The PDK used here is ASAP7 with modified .lib files: the timing, capacitance and power values were changed, while the .lef, .gds and wire RC files are unchanged. All results below are for the modified .lib, and differ from what the original PDK gives.

`src/rtl/game_flow_ctrl.sv`:
```
// Game sequencer: level regeneration handshake, ball enable/recentre, BCD level/lives/seconds display.
// Define GAME_FLOW_PAUSE_EN to enable the pause button and the PAUSED state.
module game_flow_ctrl #(
  parameter int TICKS_PER_SEC = 60,
  parameter int LIVES         = 3,
  parameter int GRACE_FRAMES  = 30,
  parameter int HIT_FRAMES    = 45
) (
  input  logic        clk,
  input  logic        rst,
  input  logic        i_btn_start,
  input  logic        i_btn_pause,
  input  logic        i_frame_tick,
  input  logic        i_zone_rdy,
  input  logic        i_ball_unsafe,
  input  logic        i_goal_reached,
  output logic        o_regenerate,
  output logic        o_ball_reset,
  output logic        o_ball_en,
  output logic [2:0]  o_state,
  output logic [31:0] o_disp_data
);

  localparam int FRAME_W = (TICKS_PER_SEC > 1) ? $clog2(TICKS_PER_SEC) : 1;
  localparam int GRACE_W = (GRACE_FRAMES > 0) ? $clog2(GRACE_FRAMES + 1) : 1;
  localparam int HIT_W   = (HIT_FRAMES > 0) ? $clog2(HIT_FRAMES + 1) : 1;
  localparam logic [FRAME_W-1:0] FRAME_LAST = FRAME_W'(TICKS_PER_SEC - 1);
  localparam logic [GRACE_W-1:0] GRACE_LOAD = GRACE_W'(GRACE_FRAMES);
  localparam logic [HIT_W-1:0]   HIT_LOAD   = HIT_W'(HIT_FRAMES);
  localparam logic [3:0]         LIVES_INIT = 4'(LIVES);

  typedef enum logic [2:0] {
    ST_IDLE     = 3'd0,
    ST_GEN      = 3'd1,
    ST_WAIT_RDY = 3'd2,
    ST_PLAY     = 3'd3,
    ST_HIT      = 3'd4,
    ST_OVER     = 3'd5,
    ST_PAUSED   = 3'd6
  } state_t;

  state_t               state_q, state_d;
  logic                 start_q;
  logic                 arm_q, arm_d;
  logic [7:0]           level_q, level_d;
  logic [3:0]           lives_q, lives_d;
  logic [15:0]          sec_q, sec_d;
  logic [FRAME_W-1:0]   frame_q, frame_d;
  logic [GRACE_W-1:0]   grace_q, grace_d;
  logic [HIT_W-1:0]     hit_q, hit_d;
  logic                 regen_q, regen_d;
  logic                 ball_reset_q, ball_reset_d;
  logic                 ball_en_q, ball_en_d;
  logic [31:0]          disp_q, disp_d;
  logic                 start_edge;
  logic                 pause_edge;

  function automatic logic [7:0] bcd2_inc_sat(input logic [7:0] v);
    logic [7:0] r;
    if (v == 8'h99)          r = v;
    else if (v[3:0] == 4'd9) r = {v[7:4] + 4'd1, 4'd0};
    else                     r = {v[7:4], v[3:0] + 4'd1};
    return r;
  endfunction

  function automatic logic [15:0] bcd4_inc_sat(input logic [15:0] v);
    logic [15:0] r;
    logic        carry;
    r     = v;
    carry = 1'b1;
    if (v != 16'h9999) begin
      for (int i = 0; i < 4; i++) begin
        if (carry) begin
          if (v[4*i +: 4] == 4'd9) begin
            r[4*i +: 4] = 4'd0;
          end else begin
            r[4*i +: 4] = v[4*i +: 4] + 4'd1;
            carry       = 1'b0;
          end
        end
      end
    end
    return r;
  endfunction

  assign start_edge = i_btn_start & ~start_q;

`ifdef GAME_FLOW_PAUSE_EN
  logic pause_q;
  assign pause_edge = i_btn_pause & ~pause_q;
`else
  logic unused_pause;
  assign unused_pause = i_btn_pause;
  assign pause_edge   = 1'b0;
`endif

  always_comb begin
    state_d = state_q;
    arm_d   = 1'b1;
    level_d = level_q;
    lives_d = lives_q;
    sec_d   = sec_q;
    frame_d = frame_q;
    grace_d = grace_q;
    hit_d   = hit_q;

    case (state_q)
      ST_IDLE: begin
        if (start_edge) state_d = ST_GEN;
      end
      ST_GEN: begin
        state_d = ST_WAIT_RDY;
        arm_d   = 1'b0;
      end
      // rdy is disregarded in GEN and the first WAIT_RDY cycle while the generator drops it
      ST_WAIT_RDY: begin
        if (arm_q && i_zone_rdy) begin
          state_d = ST_PLAY;
          grace_d = GRACE_LOAD;
        end
      end
      ST_PLAY: begin
        if (pause_edge) begin
          state_d = ST_PAUSED;
        end else if (i_frame_tick) begin
          if (frame_q == FRAME_LAST) begin
            frame_d = '0;
            sec_d   = bcd4_inc_sat(sec_q);
          end else begin
            frame_d = frame_q + FRAME_W'(1);
          end
          if (grace_q != '0) begin
            grace_d = grace_q - GRACE_W'(1);
          end else if (i_goal_reached) begin
            level_d = bcd2_inc_sat(level_q);
            state_d = ST_GEN;
          end else if (i_ball_unsafe) begin
            lives_d = lives_q - 4'd1;
            if (lives_q == 4'd1) begin
              state_d = ST_OVER;
            end else begin
              state_d = ST_HIT;
              hit_d   = HIT_LOAD;
            end
          end
        end
      end
      ST_HIT: begin
        if (i_frame_tick) begin
          if (hit_q <= HIT_W'(1)) begin
            hit_d   = '0;
            state_d = ST_PLAY;
            grace_d = GRACE_LOAD;
          end else begin
            hit_d = hit_q - HIT_W'(1);
          end
        end
      end
      ST_OVER: begin
        if (start_edge) begin
          level_d = 8'h01;
          lives_d = LIVES_INIT;
          sec_d   = '0;
          frame_d = '0;
          state_d = ST_GEN;
        end
      end
`ifdef GAME_FLOW_PAUSE_EN
      ST_PAUSED: begin
        if (pause_edge) state_d = ST_PLAY;
      end
`endif
      default: state_d = ST_IDLE;
    endcase

    regen_d      = (state_d == ST_GEN);
    ball_en_d    = (state_d == ST_PLAY);
    ball_reset_d = !((state_d == ST_PLAY) || (state_d == ST_PAUSED));
    disp_d       = {level_q, 4'h0, lives_q, sec_q};
  end

  always_ff @(posedge clk) begin
    if (rst) begin
      state_q      <= ST_IDLE;
      start_q      <= 1'b1;
      arm_q        <= 1'b0;
      level_q      <= 8'h01;
      lives_q      <= LIVES_INIT;
      sec_q        <= '0;
      frame_q      <= '0;
      grace_q      <= '0;
      hit_q        <= '0;
      regen_q      <= 1'b0;
      ball_reset_q <= 1'b1;
      ball_en_q    <= 1'b0;
      disp_q       <= {8'h01, 4'h0, LIVES_INIT, 16'h0000};
`ifdef GAME_FLOW_PAUSE_EN
      pause_q      <= 1'b1;
`endif
    end else begin
      state_q      <= state_d;
      start_q      <= i_btn_start;
      arm_q        <= arm_d;
      level_q      <= level_d;
      lives_q      <= lives_d;
      sec_q        <= sec_d;
      frame_q      <= frame_d;
      grace_q      <= grace_d;
      hit_q        <= hit_d;
      regen_q      <= regen_d;
      ball_reset_q <= ball_reset_d;
      ball_en_q    <= ball_en_d;
      disp_q       <= disp_d;
`ifdef GAME_FLOW_PAUSE_EN
      pause_q      <= i_btn_pause;
`endif
    end
  end

  assign o_regenerate = regen_q;
  assign o_ball_reset = ball_reset_q;
  assign o_ball_en    = ball_en_q;
  assign o_state      = state_q;
  assign o_disp_data  = disp_q;

endmodule
```
`config.mk`:
```
export PLATFORM = asap7
export DESIGN_NAME = game_flow_ctrl
export DESIGN_NICKNAME = d
export VERILOG_FILES = /design/src/rtl/game_flow_ctrl.sv
export SDC_FILE = /design/constraint.sdc
export NUM_CORES = 1
export LEC_CHECK = 0
export CORE_AREA = 1 1 11 11.2
export CORNER = WC
export CTS_BUF_LIST = BUFx8_ASAP7_75t_R
export CTS_CLUSTER_DIAMETER = 25
export DETAILED_ROUTE_END_ITERATION = 10
export DIE_AREA = 0 0 12 12.2
export DONT_BUFFER_PORTS = 1
export GPL_ROUTABILITY_DRIVEN = 0
export PLACE_DENSITY_LB_ADDON = 0.25
export RECOVER_POWER = 50
export SLEW_MARGIN = 20
export SYNTH_ARGS = -nofsm -noshare
export SYNTH_HDL_FRONTEND = slang
export SYNTH_SLANG_ARGS = --single-unit
export TNS_END_PERCENT = 20
export WC_NLDM_LIB_FILES = /design/modified/asap7sc7p5t_AO_RVT_SS_nldm_211120.lib /design/modified/asap7sc7p5t_INVBUF_RVT_SS_nldm_220122.lib /design/modified/asap7sc7p5t_OA_RVT_SS_nldm_211120.lib /design/modified/asap7sc7p5t_SIMPLE_RVT_SS_nldm_211120.lib /design/modified/asap7sc7p5t_SEQ_RVT_SS_nldm_220123.lib
```
`constraint.sdc`:
```
# times in ps, capacitances in fF
create_clock -name clk -period 730 [get_ports clk]
set_input_delay 109.5 -clock clk [delete_from_list [all_inputs] [get_ports clk]]
set_output_delay 109.5 -clock clk [all_outputs]
set_load 5 [all_outputs]
```
`asap7_excerpts/config.mk`:
```
# Some lines of asap7/config.mk
# The design's config.mk overrides what is set with ?=.
export DONT_USE_CELLS          = *x1p*_ASAP7* *xp*_ASAP7*
export DONT_USE_CELLS          += SDF* ICG*
export IO_PLACER_H             ?= M4
export IO_PLACER_V             ?= M5
export PLACE_DENSITY ?= 0.60
export MIN_ROUTING_LAYER       ?= M2
export MIN_CLK_ROUTING_LAYER   ?= M4
export MAX_ROUTING_LAYER       ?= M7
```
`asap7_excerpts/tech.lef`:
```
# Some lines of asap7/lef/asap7_tech_1x_201209.lef
LAYER M2
  TYPE ROUTING ;
  DIRECTION HORIZONTAL ;
  WIDTH 0.018 ;
  PITCH 0.045 0.036 ;
END M2
LAYER M3
  TYPE ROUTING ;
  DIRECTION VERTICAL ;
  PITCH 0.036 ;
  WIDTH 0.018 ;
END M3
LAYER M4
  TYPE ROUTING ;
  DIRECTION HORIZONTAL ;
  PITCH 0.048 ;
  WIDTH 0.024 ;
END M4
LAYER M5
  TYPE ROUTING ;
  DIRECTION VERTICAL ;
  PITCH 0.048 ;
  WIDTH 0.024 ;
END M5
LAYER M6
  TYPE ROUTING ;
  DIRECTION HORIZONTAL ;
  PITCH 0.064 ;
  WIDTH 0.032 ;
END M6
LAYER M7
  TYPE ROUTING ;
  DIRECTION VERTICAL ;
  PITCH 0.064 ;
  WIDTH 0.032 ;
  TYPE ROUTING ;
  DIRECTION VERTICAL ;
END M7
# Some lines of asap7/lef/asap7sc7p5t_28_R_1x_220121a.lef
SITE asap7sc7p5t
  CLASS CORE ;
  SIZE 0.054 BY 0.270 ;
END asap7sc7p5t
```
`asap7_excerpts/setRC.tcl`:
```
# Some lines of asap7/setRC.tcl
# kohm/um and fF/um, for estimates until the routed wires are extracted.
set_layer_rc -layer M2 -resistance 4.62311E-02 -capacitance 1.84542E-01
set_layer_rc -layer M3 -resistance 3.63251E-02 -capacitance 1.53955E-01
set_layer_rc -layer M4 -resistance 2.03083E-02 -capacitance 1.89434E-01
set_layer_rc -layer M5 -resistance 1.93005E-02 -capacitance 1.71593E-01
set_layer_rc -layer M6 -resistance 1.18619E-02 -capacitance 1.76146E-01
set_layer_rc -layer M7 -resistance 1.25311E-02 -capacitance 1.47030E-01
set_wire_rc -signal -resistance 3.23151E-02 -capacitance 1.73323E-01
set_wire_rc -clock -resistance 5.13971E-02 -capacitance 1.44549E-01
```
`asap7_excerpts/modified/cells.lib`:
```
/* modified .lib (not the original values) */
/* An excerpt, not the whole library; the values are the modified ones that the flow read. It holds,
   for a selection of cell families, the type with the most total area after synthesis of the first
   run. Some cells of the worst setup path after layout of the first run are included. Some of that
   path's arcs have their delay table, with only the index points near the path's slews and loads.
   Where several tables fit an arc's edges, the slowest sets its delay; tables that set no delay on
   this path are left out. Further tables are examples, with their first few index points only.
   Units and nominal conditions, the same in each file, are given once. Other cells, attributes and
   tables are omitted. */
/* /design/modified/asap7sc7p5t_AO_RVT_SS_nldm_211120.lib (modified) */
library (asap7sc7p5t_AO_RVT_SS_nldm_211120) {
  delay_model : table_lookup;
  capacitive_load_unit (1,ff);
  leakage_power_unit : "1pW";
  time_unit : "1ps";
  voltage_unit : "1V";
  nom_voltage : 0.63;
  lu_table_template (delay_template_7x7_x1) {
    variable_1 : input_net_transition;
    variable_2 : total_output_net_capacitance;
  }
  cell (AO21x1_ASAP7_75t_R) {
    area : 0.08748;
    leakage_power () {
      value : 733.962;
    }
    pin (Y) {
      direction : output;
      function : "(A1 * A2) + (B)";
    }
    pin (A1) {
      direction : input;
      capacitance : 0.483636;
    }
    pin (A2) {
      direction : input;
      capacitance : 0.496557;
    }
    pin (B) {
      direction : input;
      capacitance : 0.497393;
    }
  }
  cell (AO221x1_ASAP7_75t_R) {
    area : 0.1458;
    pin (Y) {
      direction : output;
      function : "(A1 * A2) + (B1 * B2) + (C)";
      timing () {
        related_pin : "C";
        timing_sense : positive_unate;
        timing_type : combinational;
        when : "(A1 * !A2 * B1 * !B2)";
        cell_fall (delay_template_7x7_x1) {
          index_1 ("40, 80");
          index_2 ("2.88, 5.76");
          values ( \
            "84.4263, 104.029", \
            "94.8063, 114.522" \
          );
        }
      }
    }
    pin (A1) {
      direction : input;
      capacitance : 0.410926;
    }
    pin (A2) {
      direction : input;
      capacitance : 0.380388;
    }
    pin (B1) {
      direction : input;
      capacitance : 0.454637;
    }
    pin (B2) {
      direction : input;
      capacitance : 0.423997;
    }
    pin (C) {
      direction : input;
      capacitance : 0.421021;
    }
  }
}
/* /design/modified/asap7sc7p5t_INVBUF_RVT_SS_nldm_220122.lib (modified) */
library (asap7sc7p5t_INVBUF_RVT_SS_nldm_211120) {
  lu_table_template (delay_template_7x7_x1) {
    variable_1 : input_net_transition;
    variable_2 : total_output_net_capacitance;
  }
  power_lut_template (power_template_7x7_x1) {
    variable_1 : input_transition_time;
    variable_2 : total_output_net_capacitance;
  }
  cell (BUFx2_ASAP7_75t_R) {
    area : 0.0729;
    leakage_power () {
      value : 1357.85;
    }
    pin (Y) {
      direction : output;
      function : "A";
      timing () {
        related_pin : "A";
        timing_sense : positive_unate;
        timing_type : combinational;
        cell_rise (delay_template_7x7_x1) {
          index_1 ("5, 10");
          index_2 ("1.44, 2.88, 5.76");
          values ( \
            "25.8715, 31.4871, 41.7273", \
            "27.8825, 33.5231, 43.658" \
          );
        }
      }
    }
    pin (A) {
      direction : input;
      capacitance : 0.491305;
    }
  }
  cell (INVx1_ASAP7_75t_R) {
    area : 0.04374;
    leakage_power () {
      value : 530.369;
    }
    pin (Y) {
      direction : output;
      function : "!A";
      timing () {
        related_pin : "A";
        timing_sense : negative_unate;
        timing_type : combinational;
        cell_rise (delay_template_7x7_x1) {
          index_1 ("5, 10");
          index_2 ("0.72, 1.44");
          values ( \
            "12.2213, 17.9867", \
            "14.3978, 20.2029" \
          );
        }
      }
      internal_power () {
        related_pin : "A";
        rise_power (power_template_7x7_x1) {
          index_1 ("5, 10");
          index_2 ("0.72, 1.44");
          values ( \
            "0.138065, 0.140196", \
            "0.134118, 0.137156" \
          );
        }
      }
    }
    pin (A) {
      direction : input;
      capacitance : 0.515102;
    }
  }
}
/* /design/modified/asap7sc7p5t_OA_RVT_SS_nldm_211120.lib (modified) */
library (asap7sc7p5t_OA_RVT_SS_nldm_211120) {
  lu_table_template (delay_template_7x7_x1) {
    variable_1 : input_net_transition;
    variable_2 : total_output_net_capacitance;
  }
  cell (OA21x2_ASAP7_75t_R) {
    area : 0.10206;
    leakage_power () {
      value : 1172.97;
    }
    pin (Y) {
      direction : output;
      function : "(A1 * B) + (A2 * B)";
    }
    pin (A1) {
      direction : input;
      capacitance : 0.569436;
    }
    pin (A2) {
      direction : input;
      capacitance : 0.602646;
    }
    pin (B) {
      direction : input;
      capacitance : 0.590085;
    }
  }
  cell (OA22x2_ASAP7_75t_R) {
    area : 0.1458;
    pin (Y) {
      direction : output;
      function : "(A1 * B1) + (A1 * B2) + (A2 * B1) + (A2 * B2)";
      timing () {
        related_pin : "B1";
        timing_sense : positive_unate;
        timing_type : combinational;
        when : "(A1 * !A2 * !B2)";
        cell_fall (delay_template_7x7_x1) {
          index_1 ("10, 20, 40");
          index_2 ("2.88, 5.76");
          values ( \
            "74.8325, 89.4281", \
            "78.8601, 93.4571", \
            "86.8458, 101.446" \
          );
        }
      }
    }
    pin (A1) {
      direction : input;
      capacitance : 0.561115;
    }
    pin (A2) {
      direction : input;
      capacitance : 0.603461;
    }
    pin (B1) {
      direction : input;
      capacitance : 0.511433;
    }
    pin (B2) {
      direction : input;
      capacitance : 0.569807;
    }
  }
}
/* /design/modified/asap7sc7p5t_SIMPLE_RVT_SS_nldm_211120.lib (modified) */
library (asap7sc7p5t_SIMPLE_RVT_SS_nldm_211120) {
  lu_table_template (delay_template_7x7_x1) {
    variable_1 : input_net_transition;
    variable_2 : total_output_net_capacitance;
  }
  power_lut_template (power_template_7x7_x1) {
    variable_1 : input_transition_time;
    variable_2 : total_output_net_capacitance;
  }
  cell (AND3x1_ASAP7_75t_R) {
    area : 0.08748;
    leakage_power () {
      value : 572.964;
    }
    pin (Y) {
      direction : output;
      function : "(A * B * C)";
      timing () {
        related_pin : "A";
        timing_sense : positive_unate;
        timing_type : combinational;
        cell_rise (delay_template_7x7_x1) {
          index_1 ("5, 10");
          index_2 ("0.72, 1.44, 2.88");
          values ( \
            "37.2174, 43.9878, 55.7335", \
            "38.6223, 45.3528, 57.132" \
          );
        }
      }
    }
    pin (A) {
      direction : input;
      capacitance : 0.466368;
    }
    pin (B) {
      direction : input;
      capacitance : 0.434463;
    }
    pin (C) {
      direction : input;
      capacitance : 0.433792;
    }
  }
  cell (NAND2x1_ASAP7_75t_R) {
    area : 0.08748;
    leakage_power () {
      value : 560.945;
    }
    pin (Y) {
      direction : output;
      function : "(!A) + (!B)";
    }
    pin (A) {
      direction : input;
      capacitance : 0.832409;
    }
    pin (B) {
      direction : input;
      capacitance : 0.832;
    }
  }
  cell (NAND2x2_ASAP7_75t_R) {
    area : 0.1458;
    pin (Y) {
      direction : output;
      function : "(!A) + (!B)";
      timing () {
        related_pin : "B";
        timing_sense : negative_unate;
        timing_type : combinational;
        cell_rise (delay_template_7x7_x1) {
          index_1 ("40, 80");
          index_2 ("1.44, 2.88");
          values ( \
            "41.1858, 52.3522", \
            "54.9227, 69.918" \
          );
        }
      }
    }
    pin (A) {
      direction : input;
      capacitance : 1.6121;
    }
    pin (B) {
      direction : input;
      capacitance : 1.71985;
    }
  }
  cell (NOR2x1_ASAP7_75t_R) {
    area : 0.08748;
    leakage_power () {
      value : 716.841;
    }
    pin (Y) {
      direction : output;
      function : "(!A * !B)";
      timing () {
        related_pin : "A";
        timing_sense : negative_unate;
        timing_type : combinational;
        cell_rise (delay_template_7x7_x1) {
          index_1 ("5, 10");
          index_2 ("0.72, 1.44");
          values ( \
            "23.0088, 30.6814", \
            "25.7017, 33.4313" \
          );
        }
      }
      internal_power () {
        related_pin : "B";
        rise_power (power_template_7x7_x1) {
          index_1 ("5, 10");
          index_2 ("0.72, 1.44, 2.88");
          values ( \
            "0.248898, 0.25252, 0.254509", \
            "0.242224, 0.246569, 0.250204" \
          );
        }
      }
    }
    pin (A) {
      direction : input;
      capacitance : 1.06243;
    }
    pin (B) {
      direction : input;
      capacitance : 1.07989;
    }
  }
  cell (OR3x1_ASAP7_75t_R) {
    area : 0.08748;
    leakage_power () {
      value : 684.992;
    }
    pin (Y) {
      direction : output;
      function : "(A) + (B) + (C)";
      timing () {
        related_pin : "C";
        timing_sense : positive_unate;
        timing_type : combinational;
        cell_fall (delay_template_7x7_x1) {
          index_1 ("40, 80");
          index_2 ("0.72, 1.44");
          values ( \
            "59.4542, 66.0163", \
            "66.4753, 73.2941" \
          );
        }
      }
    }
    pin (A) {
      direction : input;
      capacitance : 0.549179;
    }
    pin (B) {
      direction : input;
      capacitance : 0.510903;
    }
    pin (C) {
      direction : input;
      capacitance : 0.511424;
    }
  }
  cell (TIELOx1_ASAP7_75t_R) {
    area : 0.04374;
    leakage_power () {
      value : 0.643525;
    }
    pin (L) {
      direction : output;
      function : "0";
    }
  }
  cell (XNOR2x2_ASAP7_75t_R) {
    area : 0.16038;
    leakage_power () {
      value : 1639.98;
    }
    pin (Y) {
      direction : output;
      function : "(A * B) + (!A * !B)";
      timing () {
        related_pin : "A";
        timing_sense : positive_unate;
        timing_type : combinational;
        when : "B";
        cell_rise (delay_template_7x7_x1) {
          index_1 ("5, 10, 20");
          index_2 ("1.44, 2.88, 5.76");
          values ( \
            "38.9933, 46.1896, 58.6234", \
            "40.6116, 47.8104, 60.2454", \
            "43.801, 50.9866, 63.4255" \
          );
        }
      }
    }
    pin (A) {
      direction : input;
      capacitance : 0.830016;
    }
    pin (B) {
      direction : input;
      capacitance : 0.790088;
    }
  }
}
/* /design/modified/asap7sc7p5t_SEQ_RVT_SS_nldm_220123.lib (modified) */
library (asap7sc7p5t_SEQ_RVT_SS_nldm_220123) {
  lu_table_template (delay_template_7x7) {
    variable_1 : input_net_transition;
    variable_2 : total_output_net_capacitance;
  }
  power_lut_template (passive_power_template_7x1) {
    variable_1 : input_transition_time;
  }
  cell (DFFHQNx1_ASAP7_75t_R) {
    area : 0.2916;
    leakage_power () {
      value : 1164.85;
    }
    pin (QN) {
      direction : output;
      function : "IQN";
      timing () {
        related_pin : "CLK";
        timing_sense : non_unate;
        timing_type : rising_edge;
        cell_fall (delay_template_7x7) {
          index_1 ("20, 40, 80");
          index_2 ("1.44, 2.88");
          values ( \
            "132.286, 153.217", \
            "143.21, 164.146", \
            "160.219, 181.146" \
          );
        }
      }
    }
    pin (CLK) {
      direction : input;
      capacitance : 0.558298;
      internal_power () {
        when : "(!D * !QN)";
        fall_power (passive_power_template_7x1) {
          index_1 ("5, 10");
          values ( \
            "0.464841, 0.462675" \
          );
        }
      }
    }
    pin (D) {
      direction : input;
      capacitance : 0.655908;
    }
    ff (IQN,IQNN) {
      clocked_on : "CLK";
      next_state : "!D";
    }
  }
}
```
(results with the modified .lib)
Word-level counts from Yosys, hierarchy flattened
Index checks and enable logic that the tools add are counted.
Widths: inputs -> output; s select.
{ "totals": {"register_bits": 85, "input_bits": 8, "output_inout_bits": 38, "word_cells": 156} }
{ "classes": {"add_sub_neg": 10, "order_cmp": 1, "eq_ne": 35, "mux": 71, "n_bitwise": 2, "reduce_logical": 19} }
{ "ops": {"columns": ["op", "n"], "rows": [
  ["$mux 16", 4],
  ["$mux 6", 10],
  ["$mux 4", 12],
  ["$mux 8", 6],
  ["$ne 2x2->1 const B", 18],
  ["$reduce_and 6->1", 6],
  ["$pmux 16 s2", 1],
  ["$mux 5", 5],
  ["$add 4x1->4 const B", 6],
  ["$mux 3", 8],
  ["$pmux 6 s2", 2],
  ["$eq 4x4->1 const B", 5],
  ["$mux 1", 19],
  ["$ne 16x16->1 const B", 1],
  ["$pmux 8 s2", 1],
  ["$pmux 3 s5", 1],
  ["$pmux 5 s3", 1],
  ["$reduce_and 7->1", 2],
  ["$eq 3x2->1 const B", 3],
  ["$eq 3x3->1 const B", 3],
  ["$eq 8x8->1 const B", 1],
  ["$pmux 4 s2", 1],
  ["$add 6x1->6 const B", 1],
  ["$eq 3x1->1 const B", 2],
  ["18 further kinds", 19]
]} }

Logic depth before layout (Yosys ltp)
Gate-level depths: netlist of the first run.
{ "logic_depth": {"ltp_word": 21, "depth_mapped": 9, "depth_no_buf": 6} }

Worst setup path after synthesis of the first run
No wires, ideal clock.
{ "synth_path": {"path_kind": "register -> register", "from": "reg frame_q[0]", "to": "reg sec_q[11]", "setup_time_ps": 49.6, "arrival_ps": 615.1, "required_time_ps": 680.4, "path_slack_ps": 65.3, "stages_incl_launch_ff": 7, "period_less_slack_ps": 664.7, "path_cell_list": "DFFHQNx1 OR4x1 OR3x1 OA22x2 AO221x1 OR5x1 NAND2x2"} }
{ "synth_between": {"elab_chain_cells": 3} }
{ "synth_lines": {"columns": ["element", "line_no", "rtl"], "rows": [
  ["start: declaration", "48", "logic [FRAME_W-1:0] frame_q, frame_d;"],
  ["start signal: assignment", "207", "frame_q <= frame_d;"],
  ["$eq 6x6->1", "126", "if (frame_q == FRAME_LAST) begin"],
  ["$ne 2x2->1 (no line)", null, null],
  ["$reduce_and 6->1 (no line)", null, null],
  ["end signal: assignment", "189", "sec_q <= '0;"],
  ["end signal: assignment", "206", "sec_q <= sec_d;"],
  ["end: declaration", "47", "logic [15:0] sec_q, sec_d;"]
]} }
No other way between the ends.
A chain may end at the register's enable or synchronous reset.

Worst setup path after layout of the first run
{ "layout_path": {"from": "reg frame_q[3]", "to": "reg sec_q[11]"} }
The elaborated chain is that of the path after synthesis.

Use of the excerpt's cells after synthesis of the first run
{ "synth_cell_usage": {"columns": ["cell", "n", "total_area_um2"], "rows": [
  ["DFFHQNx1", 81, 23.620],
  ["NOR2x1", 43, 3.762],
  ["INVx1", 74, 3.237],
  ["AO21x1", 35, 3.062],
  ["BUFx2", 32, 2.333],
  ["AND3x1", 22, 1.925],
  ["OA21x2", 18, 1.837],
  ["NAND2x1", 20, 1.750],
  ["OR3x1", 19, 1.662],
  ["XNOR2x2", 5, 0.802],
  ["AO221x1", 2, 0.292],
  ["NAND2x2", 2, 0.292],
  ["OA22x2", 2, 0.292],
  ["TIELOx1", 1, 0.044],
  ["other types (19)", 114, 12.860],
  ["all cells", 470, 57.766]
]} }

Worst setup path after layout of the first run, arc by arc
Loads are pin plus wire capacitance. Wire resistance can move a delay away from a plain table lookup.
{ "layout_launch": {"path_kind": "register -> register", "launch_clock_arrival_ps": 80.3} }
{ "layout_path_arcs": {"columns": ["cell", "pins", "edges", "input_wire_delay_ps", "input_slew_ps", "fanout", "load_fF", "cell_delay_ps", "t_out_ps"], "rows": [
  ["DFFHQNx1", "CLK -> QN", "rise -> fall", 0.0, 27.7, 3, 2.73, 155.1, 235.4],
  ["OR4x1", "C -> Y", "fall -> fall", 0.3, 86.1, 4, 2.53, 99.2, 334.9],
  ["OR3x1", "C -> Y", "fall -> fall", 0.2, 50.7, 1, 0.60, 60.2, 395.2],
  ["OA22x2", "B1 -> Y", "fall -> fall", 0.0, 23.1, 4, 3.96, 85.3, 480.5],
  ["AO221x1", "C -> Y", "fall -> fall", 0.7, 54.9, 5, 3.76, 94.1, 575.3],
  ["OR5x1", "D -> Y", "fall -> fall", 0.4, 64.0, 1, 1.75, 105.6, 681.4],
  ["NAND2x2", "B -> Y", "fall -> rise", 0.1, 47.5, 1, 0.71, 37.7, 719.2]
]} }
{ "layout_capture": {"arrival_ps": 719.2, "required_time_ps": 771.8, "path_slack_ps": 52.6} }

(results with the modified .lib)
==> metrics.yaml, run 1 <==
synth-async-reset-ratio_pct: 0
synth_cell_types: 33
postSynthCellCount: 470
drv_cap: 0
dpl_cell_area_um2: 59.2
die_y_um: 12.2
drc: 0
maxSlewViolCount: 0
cts-resized-gates: 0
synthAdderAreaFrac_pct: 0
final_area_um2: 61.3
num_io_pins: 46
dominantRegCellSynth: "DFFHQNx1"
synth_comb_area_leader: "simple AND/OR/NAND/NOR gates"
port_buffers: 0
ys_seq_area_share_pct: 40.9
finalWirelength_um: 927
setup_viol: 0
gr-total-overflow: 0
worst_setup_path_start_kind: "flop"
synth_area_um2: 57.8
cts.path.max_buffers: 2
crit_arrival_ps: 719
die-area_um2: 146
seq_area_um2: 23.6
grt_pass1_wl_mm: 1.54
die_width_um: 12
initial_utilization_pct: 58.2
multi_input_area_um2: 28.2
drive_gt1_share_pct: 19.5
vdd_drop_max_mv: 1.30
min_period_ps: 677
ys_ff_latch: 81
power.density_nw_per_um2: 3250
cp.required_ps: 772
dr.first_iter.drc_count: 131
end_kind: "flop"
post_drt_via_cell_ratio: 6.97
grt_max_degree: 46
rsz0062_at_grt: "no"
max_slew_margin_pct: 37.4
cts_htree_levels: 3
cts_tree: "done"
dr.pass1.iters: 3
fin_util_pct: 61.7
leakage_nw: 383
clk_pin_slew_ps: 28
final_nets: 477
critical_path_class: "reg -> reg"
synth_compound_area_share_pct: 18.5
insertion_delay_ps: 82
core_um2: 99.3
hold_depth: 1
grt_usage_pct: 7.79
placementRows: 37
grt_pass1_vias: 3559
diodes: 0
rr_worst_depth: 6
synthTopCellsByArea: "DFFHQNx1, NOR2x1, INVx1"
cts_made_buffers: 9
hold_viol: 0
syn2layout_area_growth_pct: 6.03
synth_xor_area_share_pct: 2.22
cts_hold_buf: 0
yosysWarnings: 1
route.vias.total: 3814
hpwl_um: 661
synthSimpleGateAreaFrac_pct: 28.2
status: "completed"
setup_tns_ps: 0
wl_per_cell_um: 1.69
hp-class: "in -> reg"
clockRootBuffer: "BUFx8"
cts_setup_buffers: 0
skew_ps: 4.97
cts.sinks: 81
fmax_ghz: 1.48
fillers: 532
period_share_pct: 92.8
worst-path-max-fanout: 5
tightest_slew_ps: 200
ant_nets: 0
netlist.area_leader.share_pct: 40.9
postSynthAreaPerCell_um2: 0.123
synth_top_area_cell: "DFFHQNx1"
## metal layers
metal / up-vias / global-route usage, % / wire length (um)
M1: 1561 / - / -
M4: 31 / 2.59 / 87
M6: 0 / 0 / 0
M2: 2011 / 17.8 / 370
M3: 211 / 15.0 / 437
M5: 0 / 2.84 / 32
M7: - / 0 / 0
## stage by stage
stage | instances | power (mW) | hold slack [ps] | setup WS (ps)
finish | 547 | 0.199 | 8.43 | 52.6
global route | 547 | 0.203 | 1.71 | 35.5
CTS | 547 | 0.200 | 5.01 | 52.2
detailed placement | 532 | 0.121 | 101 | 58.2
global placement | 532 | 0.121 | 100 | 63.2
floorplan | 473 | 0.122 | 126 | 65.3
## report_power, final
group	switching (mW)	total [mW]	internal [mW]
Sequential	0.000650	0.108	0.108
Clock	0.0399	0.0821	0.0422
Combinational	0.00477	0.00862	0.00357
## cells in the mapped netlist (2+ instances only)
cell type / n
NAND2x2: 2
AOI21x1: 16
OR3x1: 19
NOR2x1: 43
AND3x1: 22
DFFHQNx1: 81
INVx1: 74
OA21x2: 18
OAI21x1: 8
AOI221x1: 2
BUFx4f: 2
AO21x1: 35
XOR2x2: 3
OR4x1: 11
OR5x1: 7
OR2x2: 4
AND5x1: 6
BUFx2: 32
XNOR2x2: 5
AND2x2: 20
AO221x1: 2
AND4x1: 18
NAND2x1: 20
AOI211x1: 4
OA22x2: 2
AO32x1: 5
OA211x2: 3
## kinds of logic (layout without fill, tap and decap cells)
logic type | Yosys count | count (layout)
flops | 81 | 81
simple gates | 174 | 174
buf+inv | 109 | 109
compound gates | 97 | 97
other cells | 1 | 4
xor+xnor | 8 | 8
## flip-flops by register name (all words and copies together), names as in the netlist, 3 cells and up
| name | cells |
|---|---|
| frame_q | 6 |
| grace_q | 5 |
| hit_q | 6 |
| level_q | 8 |
| lives_q | 4 |
| o_disp_data | 28 |
| o_state | 3 |
| sec_q | 16 |
## path summary, 6_finish.rpt
check                           slack, ps               to  startpoint
worst max-delay path                   53        sec_q[11]  frame_q[3]
worst min-delay path                    8       grace_q[3]         rst
worst max register to register         53        sec_q[11]  frame_q[3]
worst min register to register        141  o_disp_data[31]  level_q[7]
## final cells by class
type | instances | area share (%)
inverters | 75 | 5.38
flip-flops and latches | 81 | 38.6
clock buffers | 9 | 2.57
repair buffers | 19 | 2.59
clock inverters | 6 | 0.976
tie cells | 4 | 0.286
well taps | 74 | 3.52
multi-input cells | 279 | 46.1
## worst max-delay path, stage by stage (launching register included)
cell	delay (ps)
DFFHQNx1	155
OR4x1	99
OR3x1	60
OA22x2	85
AO221x1	94
OR5x1	106
NAND2x2	38
## cells in the final DEF (no fill, tap or decap), types with 4 or more instances in the layout
cell type,n
OR5x1,7
OAI21x1,8
AOI211x1,4
BUFx2,5
INVx1,76
AND5x1,6
NAND2x1,20
BUFx3,14
AND2x2,20
OR4x1,11
AOI21x1,16
TIELOx1,4
BUFx8,9
DFFHQNx1,81
OR3x1,19
OR2x2,4
AND4x1,18
XNOR2x2,5
AND3x1,22
AO32x1,5
NOR2x1,43
OA21x2,18
AO21x1,35
Power figures use the tool's default switching activity.
==> inputs of run 2 (changes only) <==
--- a/config.mk
+++ b/config.mk
@@ -5,12 +5,12 @@
 export SDC_FILE = /design/constraint.sdc
 export NUM_CORES = 1
 export LEC_CHECK = 0
-export CORE_AREA = 1 1 11 11.2
+export CORE_AREA = 1 1 10.8 11
 export CORNER = WC
 export CTS_BUF_LIST = BUFx8_ASAP7_75t_R
 export CTS_CLUSTER_DIAMETER = 25
 export DETAILED_ROUTE_END_ITERATION = 10
-export DIE_AREA = 0 0 12 12.2
+export DIE_AREA = 0 0 11.8 12
 export DONT_BUFFER_PORTS = 1
 export GPL_ROUTABILITY_DRIVEN = 0
 export PLACE_DENSITY_LB_ADDON = 0.25
(results with the modified .lib)
==> metrics.yaml, run 2 (synthesis results as in run 1) <==
status: "completed"
wl_per_cell_um: 1.74
maxSlewViolCount: 0
dr.pass1.iters: 4
die_width_um: 11.8
cts.path.max_buffers: 2
drt-m2-wl_um: 359
cts_htree_levels: 3
r2r-end: "sec_q[11]"
min_from: "rst"
route.vias.total: 3791
vdd_drop_max_mv: 1.21
hp-class: "in -> reg"
cts.sinks: 81
regToRegSetupSlack_ps: 47
rsz0062_at_grt: "no"
place_inst: 529
grt_usage_pct: 8.53
wl_m3_um: 462
placementRows: 36
port_buffers: 0
dr.first_iter.drc_count: 106
num_io_pins: 46
final_cell_mix: "DFFHQNx1, INVx1, NOR2x1"
crit_arrival_ps: 723
drv_cap: 0
skew_ps: 5.28
rr_worst_depth: 6
largest_reg_flops: 28
worst_setup_path_start_kind: "flop"
core_um2: 95.0
grt_max_degree: 46
cts_tree: "done"
drive_gt1_share_pct: 19.3
initial_utilization_pct: 60.8
cts_hold_buf: 0
whs_endpoint: "hit_q[5]"
cts_setup_buffers: 0
tightest_slew_ps: 212
cts_made_buffers: 9
ant_nets: 0
setup_ws_ps: 47.5
grt_pass1_wl_mm: 1.61
hold_depth: 1
final_common_cell: "DFFHQNx1"
cp.required_ps: 771
power.density_nw_per_um2: 3280
period_share_pct: 93.5
end_kind: "flop"
fmax_ghz: 1.47
insertion_delay_ps: 82
die_y_um: 12
max_slew_margin_pct: 33.9
fin_util_pct: 64.1
finalWirelength_um: 944
regToRegStartpoint: "frame_q[3]"
finalPower_mw: 0.199
clk_pin_slew_ps: 28
setup_tns_ps: 0
gr-total-overflow: 0
post_drt_via_cell_ratio: 6.98
worst-path-max-fanout: 6
syn2layout_area_growth_pct: 5.43
dp_slack_ps: 52.4
fin_cells: 543
die-area_um2: 142
diodes: 0
clockRootBuffer: "BUFx8"
setup_viol: 0
hold_viol: 0
cts-resized-gates: 0
critical_path_class: "reg -> reg"
leakage_nw: 382
hpwl_um: 678
grt_pass1_vias: 3601
fillers: 504
drc: 0
wl_m4_um: 90
final_nets: 476
min_period_ps: 683
==> run 2: cell types whose count changed in the layout (fill, tap and decap cells not counted), sizes merged <==
cell	previous run	this run
CKINVDC	1	0
BUF	28	27
==> run 2: power breakdown <==
| part | switching (mW) | internal (mW) |
|---|---|---|
| Clock | 0.0401 | 0.0426 |
| Sequential | 0.000574 | 0.108 |
| Combinational | 0.00476 | 0.00338 |
| Total | 0.0455 | 0.154 |
==> run 2: final cells by class <==
class | instances | area [um^2] | area share (%)
Clock buffer | 9 | 1.57 | 2.59
Tap cell | 72 | 2.10 | 3.45
Sequential cell | 81 | 23.6 | 38.8
Multi-Input combinational cell | 279 | 28.2 | 46.4
Clock inverter | 5 | 0.394 | 0.646
Tie cell | 4 | 0.175 | 0.287
Timing Repair Buffer | 18 | 1.50 | 2.47
Inverter | 75 | 3.30 | 5.41
==> run 2: worst max path at each step <==
stage               start        end  slack (ps)  depth (start not counted)
4_1_cts        frame_q[3]  sec_q[11]          46                          6
5_1_grt        frame_q[3]  sec_q[11]          26                          6
3_5_place_dp   frame_q[3]  sec_q[11]          52                          6
3_3_place_gp   frame_q[3]  sec_q[14]          58                          6
2_1_floorplan  frame_q[0]  sec_q[11]          65                          6
6_report       frame_q[3]  sec_q[11]          47                          6
==> run 2: layer usage <==
layer  vias to the layer above  global-route usage, %  part of all wire, %
M4                          30                   2.66                  9.5
M6                           0                      0                    0
M5                           0                   3.17                  3.4
M3                         187                   16.6                   49
M1                        1558                      -                    -
M2                        2016                   19.3                   38
M7                           -                      0                    0
==> run 2: metrics by stage <==
stage	instance area (um^2)	hold slack (ps)
detailed placement	59.0	101
finish	60.9	5.27
floorplan	57.9	126
global placement	59.0	100
CTS	61.0	3.88
global route	60.9	1.96
==> run 2: critical path, cell delays in order (launching register included) <==
cell	delay, ps
DFFHQNx1	153
OR4x1	100
OR3x1	60
OA22x2	89
AO221x1	95
OR5x1	106
NAND2x2	38
==> inputs of run 3 (changes only) <==
--- a/config.mk
+++ b/config.mk
@@ -7,7 +7,6 @@
 export LEC_CHECK = 0
 export CORE_AREA = 1 1 10.8 11
 export CORNER = WC
-export CTS_BUF_LIST = BUFx8_ASAP7_75t_R
 export CTS_CLUSTER_DIAMETER = 25
 export DETAILED_ROUTE_END_ITERATION = 10
 export DIE_AREA = 0 0 11.8 12
(results with the modified .lib)
==> metrics.yaml, run 3 (synthesis results as in run 1) <==
status: "finished, violations left"
violations: "slew limit"
wl_m3_um: 464
finalPower_mw: 0.192
route.vias.total: 3825
ant_nets: 0
setup_tns_ps: 0
post_drt_via_cell_ratio: 6.99
power_frac_clock_pct: 38.5
sw_frac_of_total_pct: 23.9
cp_slowest_stage_delay_ps: 173
cts.sinks: 81
clockRootBuffer: "BUFx2"
cp.required_ps: 799
critical_path_class: "reg -> reg"
period_share_pct: 95.7
hold_viol: 0
final_common_cell: "DFFHQNx1"
drc: 0
cts_htree_levels: 3
cts_tree: "done"
finalWirelength_um: 955
max_slew_margin_pct: -21.2
highest_layer: "M5"
path_cells: "OR4x1 > OR3x1 > OA22x2 > AO221x1 > OR5x1 > NAND2x2"
insertion_delay_ps: 109
die_width_um: 11.8
min_period_ps: 699
cts_made_buffers: 9
skew_ps: 11.5
rsz0062_at_grt: "no"
port_buffers: 0
tightest_slew_ps: 388
drt-m2-wl_um: 366
dr.first_iter.drc_count: 112
largest_reg_flops: 28
power.density_nw_per_um2: 3150
diodes: 0
fmax_ghz: 1.43
crit_buf_inv: 0
clk_pin_slew_ps: 73
cp_slowest_cell: "DFFHQNx1"
grt_max_degree: 40
syn2layout_area_growth_pct: 5.40
fillers: 505
power_frac_seq_pct: 56.2
grt_pass1_vias: 3624
die-area_um2: 142
cts.path.max_buffers: 2
hpwl_um: 678
grt_pass1_wl_mm: 1.63
worst-path-max-fanout: 6
dr.pass1.iters: 4
drive_gt1_share_pct: 20.2
placementRows: 36
core_um2: 95.0
hp-class: "in -> reg"
drv_cap: 0
internal_power_mw: 0.145
final_cell_mix: "DFFHQNx1, INVx1, NOR2x1"
cp_top_family: "simple AND/OR/NAND/NOR gates"
end_kind: "flop"
power.switching_mw: 0.0457
worst_setup_path_start_kind: "flop"
leakage_nw: 381
power_frac_comb_pct: 5.3
initial_utilization_pct: 60.8
die_y_um: 12
gr-total-overflow: 0
maxSlewViolCount: 40
vdd_drop_max_mv: 1.23
crit_arrival_ps: 768
num_io_pins: 46
wl_per_cell_um: 1.75
setup_viol: 0
wl_m4_um: 93
final_nets: 480
grt_usage_pct: 8.63
-- run 3: area by class of cell --
type | instances | area [um^2] | area share (%)
repair buffers | 22 | 1.85 | 3.04
clock inverters | 2 | 0.190 | 0.311
tie cells | 4 | 0.175 | 0.287
well taps | 72 | 2.10 | 3.45
clock buffers | 12 | 1.41 | 2.32
flip-flops and latches | 81 | 23.6 | 38.8
multi-input cells | 279 | 28.2 | 46.4
inverters | 75 | 3.30 | 5.41
-- run 3: path summary, 6_finish.rpt --
| path | startpoint | end | slack, ps | depth (start not counted) |
|---|---|---|---|---|
| min | i_btn_start | start_q | 12 | 2 |
| min reg2reg | level_q[7] | o_disp_data[31] | 141 | 1 |
| max reg2reg | frame_q[3] | sec_q[11] | 31 | 6 |
| max | frame_q[3] | sec_q[11] | 31 | 6 |
-- run 3: metal layers --
layer | track usage (%) | up-vias
M1 | - | 1566
M2 | 19.8 | 2032
M3 | 16.8 | 197
M4 | 2.49 | 30
M5 | 3.17 | 0
M6 | 0 | 0
M7 | 0 | -
-- run 3: worst reg2reg max path, delay by kind of cell (launching register included) --
family	cells	stage delay (ps)
simple gates	4	304
flops	1	173
compound gates	2	183
-- run 3: repair_timing --
action | 4_1_cts | 5_1_grt
hold buffers | 3 | 1
setup endpoints to repair | 0 | 0
endpoints found under the hold margin | 39 | 1
setup buffers | 0 | 0
-- run 3: power groups by stage --
stage / clock network (mW) / logic, mW / registers, mW
floorplan: 0 / 0.00992 / 0.112
global placement: 0 / 0.00837 / 0.112
detailed placement: 0 / 0.00844 / 0.112
CTS: 0.0745 / 0.0103 / 0.108
global route: 0.0775 / 0.0107 / 0.108
finish: 0.0737 / 0.0102 / 0.108
-- run 3: metrics by stage --
step           hold WS, ps  setup slack [ps]  instances  cell area [um^2]  utilization (%)
2_1_floorplan          126              65.3        473              57.9                -
3_3_place_gp           100              57.7        529              59.0             62.1
3_5_place_dp           101              52.4        529              59.0             62.1
4_1_cts               1.45              33.6        546              60.9             64.1
5_1_grt               1.13              10.4        547              60.9             64.1
6_report              11.8              31.4        547              60.9             64.1
